==> config.mk <==
export PLATFORM = asap7
export DESIGN_NAME = timer_bus_arb
export DESIGN_NICKNAME = d
export VERILOG_FILES = /design/src/rtl/timer_bus_arb.sv
export SDC_FILE = /design/constraint.sdc
export NUM_CORES = 1
export LEC_CHECK = 0
export BUFFER_PORTS_ARGS = -buffer_cell BUFx2_ASAP7_75t_R
export CAP_MARGIN = 40
export CORE_MARGIN = 1
export CORE_UTILIZATION = 51
export CORNER = TC
export CTS_CLUSTER_SIZE = 28
export DETAILED_ROUTE_END_ITERATION = 6
export PLACE_DENSITY_LB_ADDON = 0.05
export SLEW_MARGIN = 10
export SYNTH_ARGS = -nofsm -noshare
export SYNTH_HDL_FRONTEND = slang
export SYNTH_SLANG_ARGS = --single-unit
==> constraint.sdc <==
# times in ps, capacitances in fF
create_clock -name clk -period 318 [get_ports clk]
set_clock_uncertainty 5 [all_clocks]
set_input_delay 63.6 -clock clk [delete_from_list [all_inputs] [get_ports clk]]
set_output_delay 63.6 -clock clk [all_outputs]
set_load 0.5 [all_outputs]
==> src/rtl/timer_bus_arb.sv <==
// Round-robin arbiter sharing the timer's single register port between two masters.
// Writes pulse t_ld for one cycle; reads hold t_oe for RD_LAT+1 cycles, then ack with data.
module timer_bus_arb #(
   parameter int DATA_W = 32,
   parameter int ADDR_W = 3,
   parameter int RD_LAT = 1
) (
   input  logic              clk,
   input  logic              rst,
   input  logic              req0,
   input  logic              we0,
   input  logic [ADDR_W-1:0] addr0,
   input  logic [DATA_W-1:0] wdata0,
   output logic              gnt0,
   output logic              ack0,
   input  logic              req1,
   input  logic              we1,
   input  logic [ADDR_W-1:0] addr1,
   input  logic [DATA_W-1:0] wdata1,
   output logic              gnt1,
   output logic              ack1,
   output logic [DATA_W-1:0] rdata,
   output logic              busy,
   output logic [ADDR_W-1:0] t_addr,
   output logic [DATA_W-1:0] t_din,
   output logic              t_ld,
   output logic              t_oe,
   input  logic [DATA_W-1:0] t_dout
);

   localparam int CNT_W = (RD_LAT > 1) ? $clog2(RD_LAT) : 1;

   typedef enum logic [1:0] {S_IDLE, S_ISSUE, S_WAIT, S_ACK} state_t;

   state_t            state, state_nxt;
   logic              owner_q, we_q, ptr_q, mask_vld_q, mask_idx_q;
   logic [ADDR_W-1:0] addr_q;
   logic [DATA_W-1:0] wdata_q;
   logic [CNT_W-1:0]  cnt_q;
   logic              eff0, eff1, grant_idx;

   // The master served last is ignored for one IDLE cycle so it can drop req.
   always_comb begin
      eff0      = req0 && !(mask_vld_q && !mask_idx_q);
      eff1      = req1 && !(mask_vld_q && mask_idx_q);
      grant_idx = (eff0 && eff1) ? ptr_q : eff1;
   end

   always_ff @(posedge clk or posedge rst) begin
      if (rst) state <= S_IDLE;
      else     state <= state_nxt;
   end

   always_comb begin
      state_nxt = state;
      case (state)
         S_IDLE:  if (eff0 || eff1) state_nxt = S_ISSUE;
         S_ISSUE: state_nxt = we_q ? S_ACK : S_WAIT;
         S_WAIT:  if (cnt_q == '0) state_nxt = S_ACK;
         S_ACK:   state_nxt = S_IDLE;
         default: state_nxt = S_IDLE;
      endcase
   end

   // Request latch, read-latency counter, read capture, pointer and post-ack mask.
   always_ff @(posedge clk or posedge rst) begin
      if (rst) begin
         owner_q    <= 1'b0;
         we_q       <= 1'b0;
         addr_q     <= '0;
         wdata_q    <= '0;
         cnt_q      <= '0;
         ptr_q      <= 1'b0;
         mask_vld_q <= 1'b0;
         mask_idx_q <= 1'b0;
         rdata      <= '0;
      end else begin
         case (state)
            S_IDLE: begin
               mask_vld_q <= 1'b0;
               if (eff0 || eff1) begin
                  owner_q <= grant_idx;
                  we_q    <= grant_idx ? we1    : we0;
                  addr_q  <= grant_idx ? addr1  : addr0;
                  wdata_q <= grant_idx ? wdata1 : wdata0;
               end
            end
            S_ISSUE: cnt_q <= CNT_W'(RD_LAT - 1);
            S_WAIT: begin
               if (cnt_q == '0) rdata <= t_dout;
               else             cnt_q <= cnt_q - 1'b1;
            end
            S_ACK: begin
               ptr_q      <= ~owner_q;
               mask_vld_q <= 1'b1;
               mask_idx_q <= owner_q;
            end
            default: ;
         endcase
      end
   end

   // Outputs decode only registered state, so nothing reaches them from req*.
   always_comb begin
      busy   = (state != S_IDLE);
      gnt0   = busy && !owner_q;
      gnt1   = busy && owner_q;
      ack0   = (state == S_ACK) && !owner_q;
      ack1   = (state == S_ACK) && owner_q;
      t_ld   = (state == S_ISSUE) && we_q;
      t_oe   = ((state == S_ISSUE) && !we_q) || (state == S_WAIT);
      t_addr = busy ? addr_q  : '0;
      t_din  = busy ? wdata_q : '0;
   end

endmodule

==> results of run 1 <==
-- stage by stage --
| step | util [%] | power [uW] |
|---|---|---|
| floorplan | - | 1340 |
| global placement | 66.3 | 1580 |
| detailed placement | 66.3 | 1590 |
| CTS | 67.9 | 1770 |
| global route | 69.0 | 1890 |
| finish | 69.0 | 1820 |
-- final timing paths --
kind	end	slack [ps]	cells after the start	startpoint
setup / recovery	t_addr[2]	-0.9	4	state[0]
hold / removal	rdata[23]	15	2	t_dout[23]
setup reg to reg	wdata_q[24]	27	4	mask_vld_q
hold reg to reg	ptr_q	64	1	ptr_q
max in group asynchronous	wdata_q[3]	236	3	rst
min in group asynchronous	wdata_q[17]	17	3	rst
-- timing repair --
item,CTS,global route
setup endpoints to repair,23,38
cloned,1,2
setup buffers,3,4
pin swaps,0,2
resized for setup,4,19
-- layout by cell type (no fill, tap or decap), types with 4 or more instances in the layout --
| master | Yosys | final |
|---|---|---|
| NAND2x1 | 6 | 5 |
| TIEHIx1 | 1 | 74 |
| BUFx4 | 0 | 11 |
| AND3x1 | 39 | 39 |
| DFFASRHQNx1 | 74 | 74 |
| AO21x1 | 33 | 33 |
| OAI21x1 | 4 | 4 |
| BUFx2 | 24 | 179 |
| BUFx6f | 5 | 8 |
| OR5x1 | 36 | 36 |
| BUFx3 | 15 | 18 |
| INVx1 | 72 | 69 |
| AND2x2 | 36 | 35 |
| OA21x2 | 105 | 105 |
-- registers in the layout (all words and copies together) (netlist names) --
register    count
rdata          32
wdata_q        32
addr_q          3
state           2
mask_idx_q      1
mask_vld_q      1
owner_q         1
ptr_q           1
we_q            1
-- worst max-delay path: stages (launching register included) --
cell         delay [ps]
DFFASRHQNx1          78
NAND2x2              35
BUFx12f              28
AND2x2               24
BUFx2                17
-- logic make-up after synthesis --
group	count (synthesis)	synth area share (%)
compound gates	146	23.5
flops	74	45.4
buf+inv	117	11.3
fa+ha+maj	1	0.213
other cells	1	0.0709
simple gates	123	19.4
-- routing by layer --
| metal | vias up | GRT usage [%] | routed length (um) |
|---|---|---|---|
| M5 | 0 | 4.99 | 122 |
| M4 | 125 | 5.53 | 211 |
| M7 | - | 0 | 0 |
| M1 | 1991 | - | - |
| M2 | 2825 | 23.3 | 498 |
| M6 | 0 | 0 | 0 |
| M3 | 435 | 21.0 | 717 |
-- power by group through the flow --
stage / combinational, uW / sequential, uW / clock, uW
2_1_floorplan: 790 / 551 / 0
3_3_place_gp: 1020 / 556 / 0
3_5_place_dp: 1030 / 558 / 0
4_1_cts: 1060 / 549 / 169
5_1_grt: 1150 / 558 / 177
6_report: 1100 / 551 / 168
-- cell type report --
| class | instances | area (um^2) |
|---|---|---|
| inverter | 73 | 3.27 |
| fill | 726 | 36.8 |
| clock buffer | 11 | 1.20 |
| sequential | 74 | 28.1 |
| multi-input combinational | 270 | 26.8 |
| clock inverter | 4 | 0.321 |
| timing repair buffer | 208 | 16.4 |
| tie | 74 | 3.24 |
| tap | 80 | 2.33 |
==> metrics.md, run 1 <==
| Metric | Value |
|---|---|
| Mapped Cells | `between 400 and 500` |
| Routed wire length | `roughly 1600 um` |
| Antenna Violating Nets Remaining | `0` |
| Clk pwr share | `9.2%` |
| Post-synth ARST share | `100%` |
| RSZ-0062 raised after global routing | `yes` |
| Final Setup Violations | `9` |
| CTS tree | `done` |
| Maximum clock insertion buffer count | `2` |
| Top cells by area, synth | `DFFASRHQNx1 (45%), OA21x2 (17%), OR5x1 (6.8%)` |
| Sequential-to-total area share from yosys stat | `45.4%` |
| Critical path class | `register to output port` |
| Top FF cell, synth | `DFFASRHQNx1` |
| YS warnings | `1` |
| Area grow syn2layout | `32.2%` |
| CTS sink count | `74` |
| IR drop worst, VDD | `0.0106 V` |
| Drt wl/cell | `1.95 um` |
| # diodes | `0` |
| Post-route cell area | `approximately 82 um^2` |
| All-Layer GR Usage | `11.0%` |
| Most common cell in the netlist | `OA21x2` |
| Post-synthesis cell area | `61.7 um^2` |
| Setup_tns | `-5.28 ps` |
| Seq cells post-synth | `74` |
| Reg clk slew, reported paths | `24 ps` |
| First-pass DRT Iterations | `4` |
| 1st-iter DRT viols | `around 150` |
| Failing checks | `setup timing` |
| Fin cells | `794` |
| Die area | `about 170 um^2` |
| Pin count of the biggest net entering global routing | `75` |
| Die height | `13.0 um` |
| Synth cell count leaders | `OA21x2 (105), DFFASRHQNx1 (74), INVx1 (72), AND3x1 (39)` |
| # rows | `40` |
| # nets final | `818` |
| P_sw | `623 uW` |
| Crit share post-route | `100%` |
| DRC Markers | `0` |
| Logic gate share of total power | `60.4%` |
| Hold WS | `between 15 and 20 ps` |
| Final number of max-transition violations | `0` |
| DP Wirelength | `between 1000 and 1500 um` |
| Worst Tran Pin Value | `161 ps` |
| Flop pwr share | `30.3%` |
| Fmax | `3.14 GHz` |
| Worst endpoint required time | `around 250 ps` |
| Worst setup EP type | `output port` |
| I/O pin count | `182` |
| Power Dens Cells | `22300 mW/mm^2` |
| Outcome | `finished with violations` |
| Placer Congestion | `0.556` |
| Crit path time final | `319 ps` |
| Initial Util | `a little over half` |
| Die Width | `13.0 um` |
| Placed inst area | `slightly below 80 um^2` |
| Remaining Overflow, GRT | `0` |
| Share of cells above drive strength 1 | `52.1%` |
| First-pass GRT wire length | `about 2400 um` |
| Leakage | `0.0582 uW` |
| Clock Latency Late Sink | `63 ps` |
| CTS buffer count | `9` |
| Sw Share | `between 30% and 40%` |
| Relative slew slack | `49.6%` |
| DR vias | `between 5000 and 6000` |
| Max-cap violations | `0` |
| Int Power | `between 1000 and 1500 uW` |
| Fin. Hold Viols | `0` |
| Core area | `between 100 and 150 um^2` |
| Vias per cell | `6.77` |
| Syn_area_per_cell | `around 0.13 um^2` |
| Vias in the first global route | `5295` |
| Final worst setup slack | `-0.913 ps` |
| Worst Setup Start Kind | `register` |
| Area leader, netlist | `DFFASRHQNx1` |
| Port bufs | `approximately 180` |
| CTS Hold Bufs | `0` |
| Htree depth | `3` |
| Cell variety after synth | `22` |
| Synth top area share | `between 40% and 50%` |
| Worst min path class | `primary input to register` |
| Clk root buf | `BUFx4` |
| Dpl ws | `slightly below 40 ps` |
| Placed cells | `769` |
| CP arrival | `250 ps` |
| Worst-path fanout max | `22` |
Note: power is estimated with default switching activity, not from simulation.
==> inputs of run 2 (changes only) <==
- CORE_UTILIZATION: 51 -> 52
- CTS_BUF_LIST: default -> BUFx8_ASAP7_75t_R
==> metrics.md, run 2 (synthesis results as in run 1) <==
| Metric | Value |
|---|---|
| Outcome | `finished clean` |
| Die area | `166 um^2 (-1.6%)` |
| # nets final | `809 (-1.1%)` |
| Reg clk slew, reported paths | `16 ps (-7 ps)` |
| Worst Setup Start Kind | `register` |
| Core area | `117 um^2 (-0.99%)` |
| Remaining Overflow, GRT | `0 (unchanged)` |
| Slowest-stage cell, CP | `DFFASRHQNx1` |
| Post-route cell area | `80.8 um^2 (-1.1%)` |
| Util after Layout | `68.9% (about the same)` |
| CTS sink count | `74 (unchanged)` |
| Worst-path fanout max | `75 (+240%)` |
| Crit path largest cell delay | `68 ps (-10 ps)` |
| Vias in the first global route | `4982 (-5.9%)` |
| Worst R2R Setup Slack | `32 ps (+5 ps)` |
| Pin count of the biggest net entering global routing | `76 (+1.3%)` |
| Total power | `1800 uW (-0.99%)` |
| All-Layer GR Usage | `11.0% (-0.082 points)` |
| Leakage | `0.0567 uW (-2.5%)` |
| Maximum clock insertion buffer count | `2 (unchanged)` |
| Initial Util | `52.7% (+0.52 points)` |
| CP arrival | `241 ps (-9 ps)` |
| First-pass GRT wire length | `2360 um (-2.1%)` |
| Clock Latency Late Sink | `53 ps (-9 ps)` |
| Area grow syn2layout | `30.8%` |
| Fin. Hold Viols | `0 (unchanged)` |
| DR vias | `5267 (-2.0%)` |
| Setup Fix Bufs, Post-CTS | `0 (-3)` |
| Fin cells | `785 (-1.1%)` |
| Clk root buf | `BUFx8` |
| Routed wire length | `1500 um (-3.3%)` |
| DRC Markers | `0 (unchanged)` |
| Final Setup Violations | `0 (-9)` |
| Reg2Reg Depth | `5 (+1)` |
| Placer Congestion | `0.552 (-0.58%)` |
| Critical-path cell list | `NAND2x1, BUFx12, AND2x2, BUFx2` |
| Max-cap violations | `0 (unchanged)` |
| CP Capture Point | `t_din[0]` |
| Worst Tran Pin Value | `167 ps (+6.14 ps)` |
| Share of cells above drive strength 1 | `51.2% (-0.90 points)` |
| DP Wirelength | `1090 um (-1.2%)` |
| Port bufs | `181 (unchanged)` |
| I/O pin count | `182 (unchanged)` |
| Power Dens Cells | `22300 mW/mm^2 (about the same)` |
| IR drop worst, VDD | `0.0112 V (+5.5%)` |
| CTS tree | `done` |
| RSZ-0062 raised after global routing | `yes` |
| Die height | `12.9 um (-0.82%)` |
| Final number of max-transition violations | `0 (unchanged)` |
| M4 routed WL | `206 um (-2.4%)` |
| Reg2reg end | `wdata_q[26]` |
| Crit share post-route | `97.3% (-3.0 points)` |
| # diodes | `0 (unchanged)` |
| Hold WS | `26.8 ps (+11.7 ps)` |
| Antenna Violating Nets Remaining | `0 (unchanged)` |
| Placed cells | `770 (+0.13%)` |
| Most frequent cells in the layout | `BUFx2 (181), OA21x2 (105), DFFASRHQNx1 (74), TIEHIx1 (74), INVx1 (70)` |
| Worst setup EP type | `output port` |
| Fmax | `3.23 GHz (+3.1%)` |
| Critical path origin | `state[0]` |
| Worst r2r src | `mask_vld_q` |
| Critical path class | `register to output port` |
| Die Width | `12.9 um (-0.82%)` |
| Crit path time final | `309 ps (-9.44 ps)` |
| Worst min path class | `primary input to register` |
| Htree depth | `3 (unchanged)` |
| Commonest non-fill, non-tap cell in the layout | `BUFx2` |
| Drt wl/cell | `1.91 um (-2.2%)` |
| WL M2 | `505 um (+1.4%)` |
| Worst endpoint required time | `249 ps (about the same)` |
| # rows | `40 (unchanged)` |
| M3 WL | `693 um (-3.3%)` |
| Vias per cell | `6.71 (-0.90%)` |
| Relative slew slack | `47.7% (-1.9 points)` |
| CTS buffer count | `9 (unchanged)` |
| Largest regs | `rdata (32), wdata_q (32), addr_q (3)` |
| First-pass DRT Iterations | `4 (unchanged)` |
| 1st-iter DRT viols | `148 (+0.68%)` |
| Placed inst area | `78.5 um^2 (+0.11%)` |
-- run 2: layer usage --
metal	part of all wire [%]	up-vias	GRT usage [%]
M1	-	1973	-
M2	34	2749	23.9
M3	46	432	21.0
M4	14	113	5.00
M5	6.3	0	4.42
M6	0	0	0
M7	0	-	0
-- run 2: worst min path at each step --
stage	cells past startpoint	start	end	slack, ps
floorplan	1	ptr_q	ptr_q	58
global placement	1	ptr_q	ptr_q	61
detailed placement	1	ptr_q	ptr_q	61
CTS	2	t_dout[31]	rdata[31]	26
global route	2	t_dout[16]	rdata[16]	24
finish	2	t_dout[31]	rdata[31]	27
-- run 2: final cells by class --
| cell class | count | area, um^2 |
|---|---|---|
| fillers | 675 | 36.5 |
| repair buffers | 199 | 15.1 |
| inverters | 73 | 3.24 |
| clock buffers | 10 | 1.75 |
| multi-input cells | 270 | 26.6 |
| clock inverters | 5 | 0.365 |
| flip-flops and latches | 74 | 28.1 |
| tie cells | 74 | 3.24 |
| well taps | 80 | 2.33 |
-- run 2: repair_timing --
action | in CTS | in global routing
hold buffers | 0 | 0
setup endpoints to repair | 14 | 38
resized for setup | 1 | 3
pin swaps | 0 | 0
-- run 2: through the flow --
step           setup slack (ps)  setup TNS, ps
3_5_place_dp               39.5              0
3_3_place_gp               42.0              0
4_1_cts                    3.16              0
2_1_floorplan              35.7              0
6_report                   8.53              0
5_1_grt                  -0.313         -0.313
-- run 2: worst max-delay path, delay by kind of cell (launching register included) --
| kind | cells | cell delay, ps |
|---|---|---|
| flip-flops | 1 | 68 |
| AND/OR/NAND/NOR | 2 | 51 |
| buffers and inverters | 2 | 54 |
-- run 2: report_power, final --
part           switching (uW)  internal [uW]  total (uW)
combinational             456            580        1040
sequential               51.8            499         551
clock                     101            112         213
total                     609           1190        1800
==> inputs of run 3 (changes only) <==
==> constraint.sdc (replaced) <==
# times in ps, capacitances in fF
create_clock -name clk -period 285 [get_ports clk]
set_clock_uncertainty 5 [all_clocks]
set_input_delay 14.25 -clock clk [delete_from_list [all_inputs] [get_ports clk]]
set_output_delay 14.25 -clock clk [all_outputs]
set_load 0.5 [all_outputs]
==> metrics.md, run 3 (synthesis results as in run 1) <==
| Metric | Value |
|---|---|
| Outcome | `finished clean` |
| Final number of max-transition violations | `0 (unchanged)` |
| IR drop worst, VDD | `0.0129 V (+15%)` |
| Die height | `12.9 um (unchanged)` |
| Placer Congestion | `0.573 (+3.7%)` |
| Crit path time final | `276 ps` |
| P_sw | `686 uW (+13%)` |
| All-Layer GR Usage | `11.6% (+0.65 points)` |
| First-pass GRT wire length | `2510 um (+6.2%)` |
| Fmax | `3.62 GHz` |
| Clk pwr share | `11.2% (-0.6 points)` |
| Vias in the first global route | `5435 (+9.1%)` |
| Port bufs | `181 (unchanged)` |
| Max-cap violations | `0 (unchanged)` |
| Fin. Hold Viols | `0 (unchanged)` |
| CP arrival | `318 ps (+77 ps)` |
| Setup Fix Bufs, Post-CTS | `0 (unchanged)` |
| Maximum clock insertion buffer count | `2 (unchanged)` |
| WL M2 | `501 um (-0.79%)` |
| CTS tree | `done` |
| Dpl ws | `11.6 ps (-27.9 ps)` |
| DR vias | `5614 (+6.6%)` |
| Routed wire length | `1580 um (+5.5%)` |
| Remaining Overflow, GRT | `0 (unchanged)` |
| Worst Tran Pin Value | `146 ps (-21.6 ps)` |
| RSZ-0062 raised after global routing | `no` |
| Worst R2R Setup Slack | `9 ps (-24 ps)` |
| CTS sink count | `74 (unchanged)` |
| Leakage | `0.0619 uW (+9.2%)` |
| Total power | `2020 uW (+12%)` |
| M4 routed WL | `231 um (+12%)` |
| 1st-iter DRT viols | `175 (+18%)` |
| Logic gate share of total power | `58.4% (+0.8 points)` |
| Worst r2r src | `mask_vld_q` |
| Worst Setup Start Kind | `register` |
| Power Dens Cells | `23600 mW/mm^2 (+5.7%)` |
| Setup_tns | `0 ps (unchanged)` |
| # diodes | `0 (unchanged)` |
| Int Power | `1340 uW (+12%)` |
| Fill cells | `626 (-7.3%)` |
| Htree depth | `3 (unchanged)` |
| I/O pin count | `182 (unchanged)` |
| First-pass DRT Iterations | `4 (unchanged)` |
| Vias per cell | `6.58 (-1.9%)` |
| Reg clk slew, reported paths | `17 ps (about the same)` |
| Fin cells | `853 (+8.7%)` |
| Worst setup EP type | `register` |
| Clock Latency Late Sink | `54 ps (about the same)` |
| CTS buffer count | `9 (unchanged)` |
| Critical path origin | `mask_vld_q` |
| Worst endpoint required time | `327 ps (+77 ps)` |
| Initial Util | `52.7% (unchanged)` |
| Relative slew slack | `54.5% (+6.8 points)` |
| Core area | `117 um^2 (unchanged)` |
| DRC Markers | `0 (unchanged)` |
| Flop pwr share | `30.4% (-0.2 points)` |
| Crit share post-route | `97.0%` |
| Die area | `166 um^2 (unchanged)` |
| Worst min path class | `primary input to asynchronous set/reset pin` |
| Reg2Reg Depth | `5 (unchanged)` |
| Reg2reg end | `wdata_q[0]` |
| Sw Share | `33.9% (+0.061 points)` |
| # rows | `40 (unchanged)` |
| Register area | `28.1 um^2 (unchanged)` |
| DP Wirelength | `1090 um (+0.37%)` |
| Placed cells | `773 (+0.39%)` |
| Pin count of the biggest net entering global routing | `75 (-1.3%)` |
| M3 WL | `743 um (+7.2%)` |
| Clk root buf | `BUFx8` |
| # nets final | `877 (+8.4%)` |
| Share of cells above drive strength 1 | `55.2% (+4.0 points)` |
| Commonest non-fill, non-tap cell in the layout | `BUFx2` |
| Most frequent cells in the layout | `BUFx2 (246), OA21x2 (105), DFFASRHQNx1 (74), TIEHIx1 (74), INVx1 (72)` |
| Die Width | `12.9 um (unchanged)` |
| Final Setup Violations | `0 (unchanged)` |
| Largest regs | `rdata (32), wdata_q (32), addr_q (3)` |
| Area occupied by multi-input gates | `26.6 um^2 (unchanged)` |
| Final worst setup slack | `8.52 ps (-0.0116 ps)` |
| Antenna Violating Nets Remaining | `0 (unchanged)` |
| Critical path class | `register to register` |
| Area grow syn2layout | `39.1%` |
| Worst-path fanout max | `38 (-49%)` |
| Drt wl/cell | `1.85 um (-2.9%)` |
-- run 3: power by group through the flow --
stage,logic (uW),registers [uW],clock network [uW]
2_1_floorplan,881,615,0
4_1_cts,1180,615,230
3_5_place_dp,1160,622,0
6_report,1180,614,228
3_3_place_gp,1150,620,0
5_1_grt,1250,622,240
-- run 3: final cells by class --
cell class	instances	area share (%)
clock inverter	6	0.492
inverter	73	3.75
tap	80	2.72
sequential	74	32.7
tie	74	3.77
multi-input combinational	270	31.0
timing repair buffer	267	23.8
clock buffer	9	1.83
-- run 3: worst max-delay path by stage --
| stage | end | slack (ps) | cells past startpoint |
|---|---|---|---|
| after global placement | owner_q | 16 | 5 |
| after global routing | t_din[12] | 0.8 | 4 |
| final | wdata_q[0] | 9 | 5 |
| after floorplan | owner_q | 31 | 5 |
| after CTS | t_oe | 7 | 5 |
| after detailed placement | owner_q | 12 | 5 |
-- run 3: repair_timing --
action | in CTS | in global routing
hold buffers | 65 | 0
resized for setup | 4 | 3
endpoints found under the hold margin | 98 | 0
setup endpoints to repair | 3 | 13
pin swaps | 0 | 1
-- run 3: per-layer routing --
| metal | part of all wire [%] | global-route usage, % | vias up |
|---|---|---|---|
| M4 | 15 | 4.98 | 117 |
| M2 | 32 | 25.1 | 2874 |
| M6 | 0 | 0 | 0 |
| M1 | - | - | 2109 |
| M5 | 6.6 | 4.97 | 0 |
| M7 | 0 | 0 | - |
| M3 | 47 | 22.5 | 514 |
-- run 3: through the flow --
| step | hold slack [ps] | util, % | cell area (um^2) |
|---|---|---|---|
| final | 4.42 | 73.3 | 85.9 |
| after global routing | 3.80 | 73.3 | 85.9 |
| after CTS | 9.74 | 73.2 | 85.8 |
| after detailed placement | 36.5 | 67.4 | 79.0 |
| after global placement | 36.4 | 67.4 | 79.0 |
| after floorplan | 19.9 | - | 64.9 |
-- run 3: worst max-delay path, stage by stage (launching register included) --
cell	delay, ps
DFFASRHQNx1	79
INVx2	14
OA211x2	43
BUFx3	49
OR5x1	54
OA21x2	21
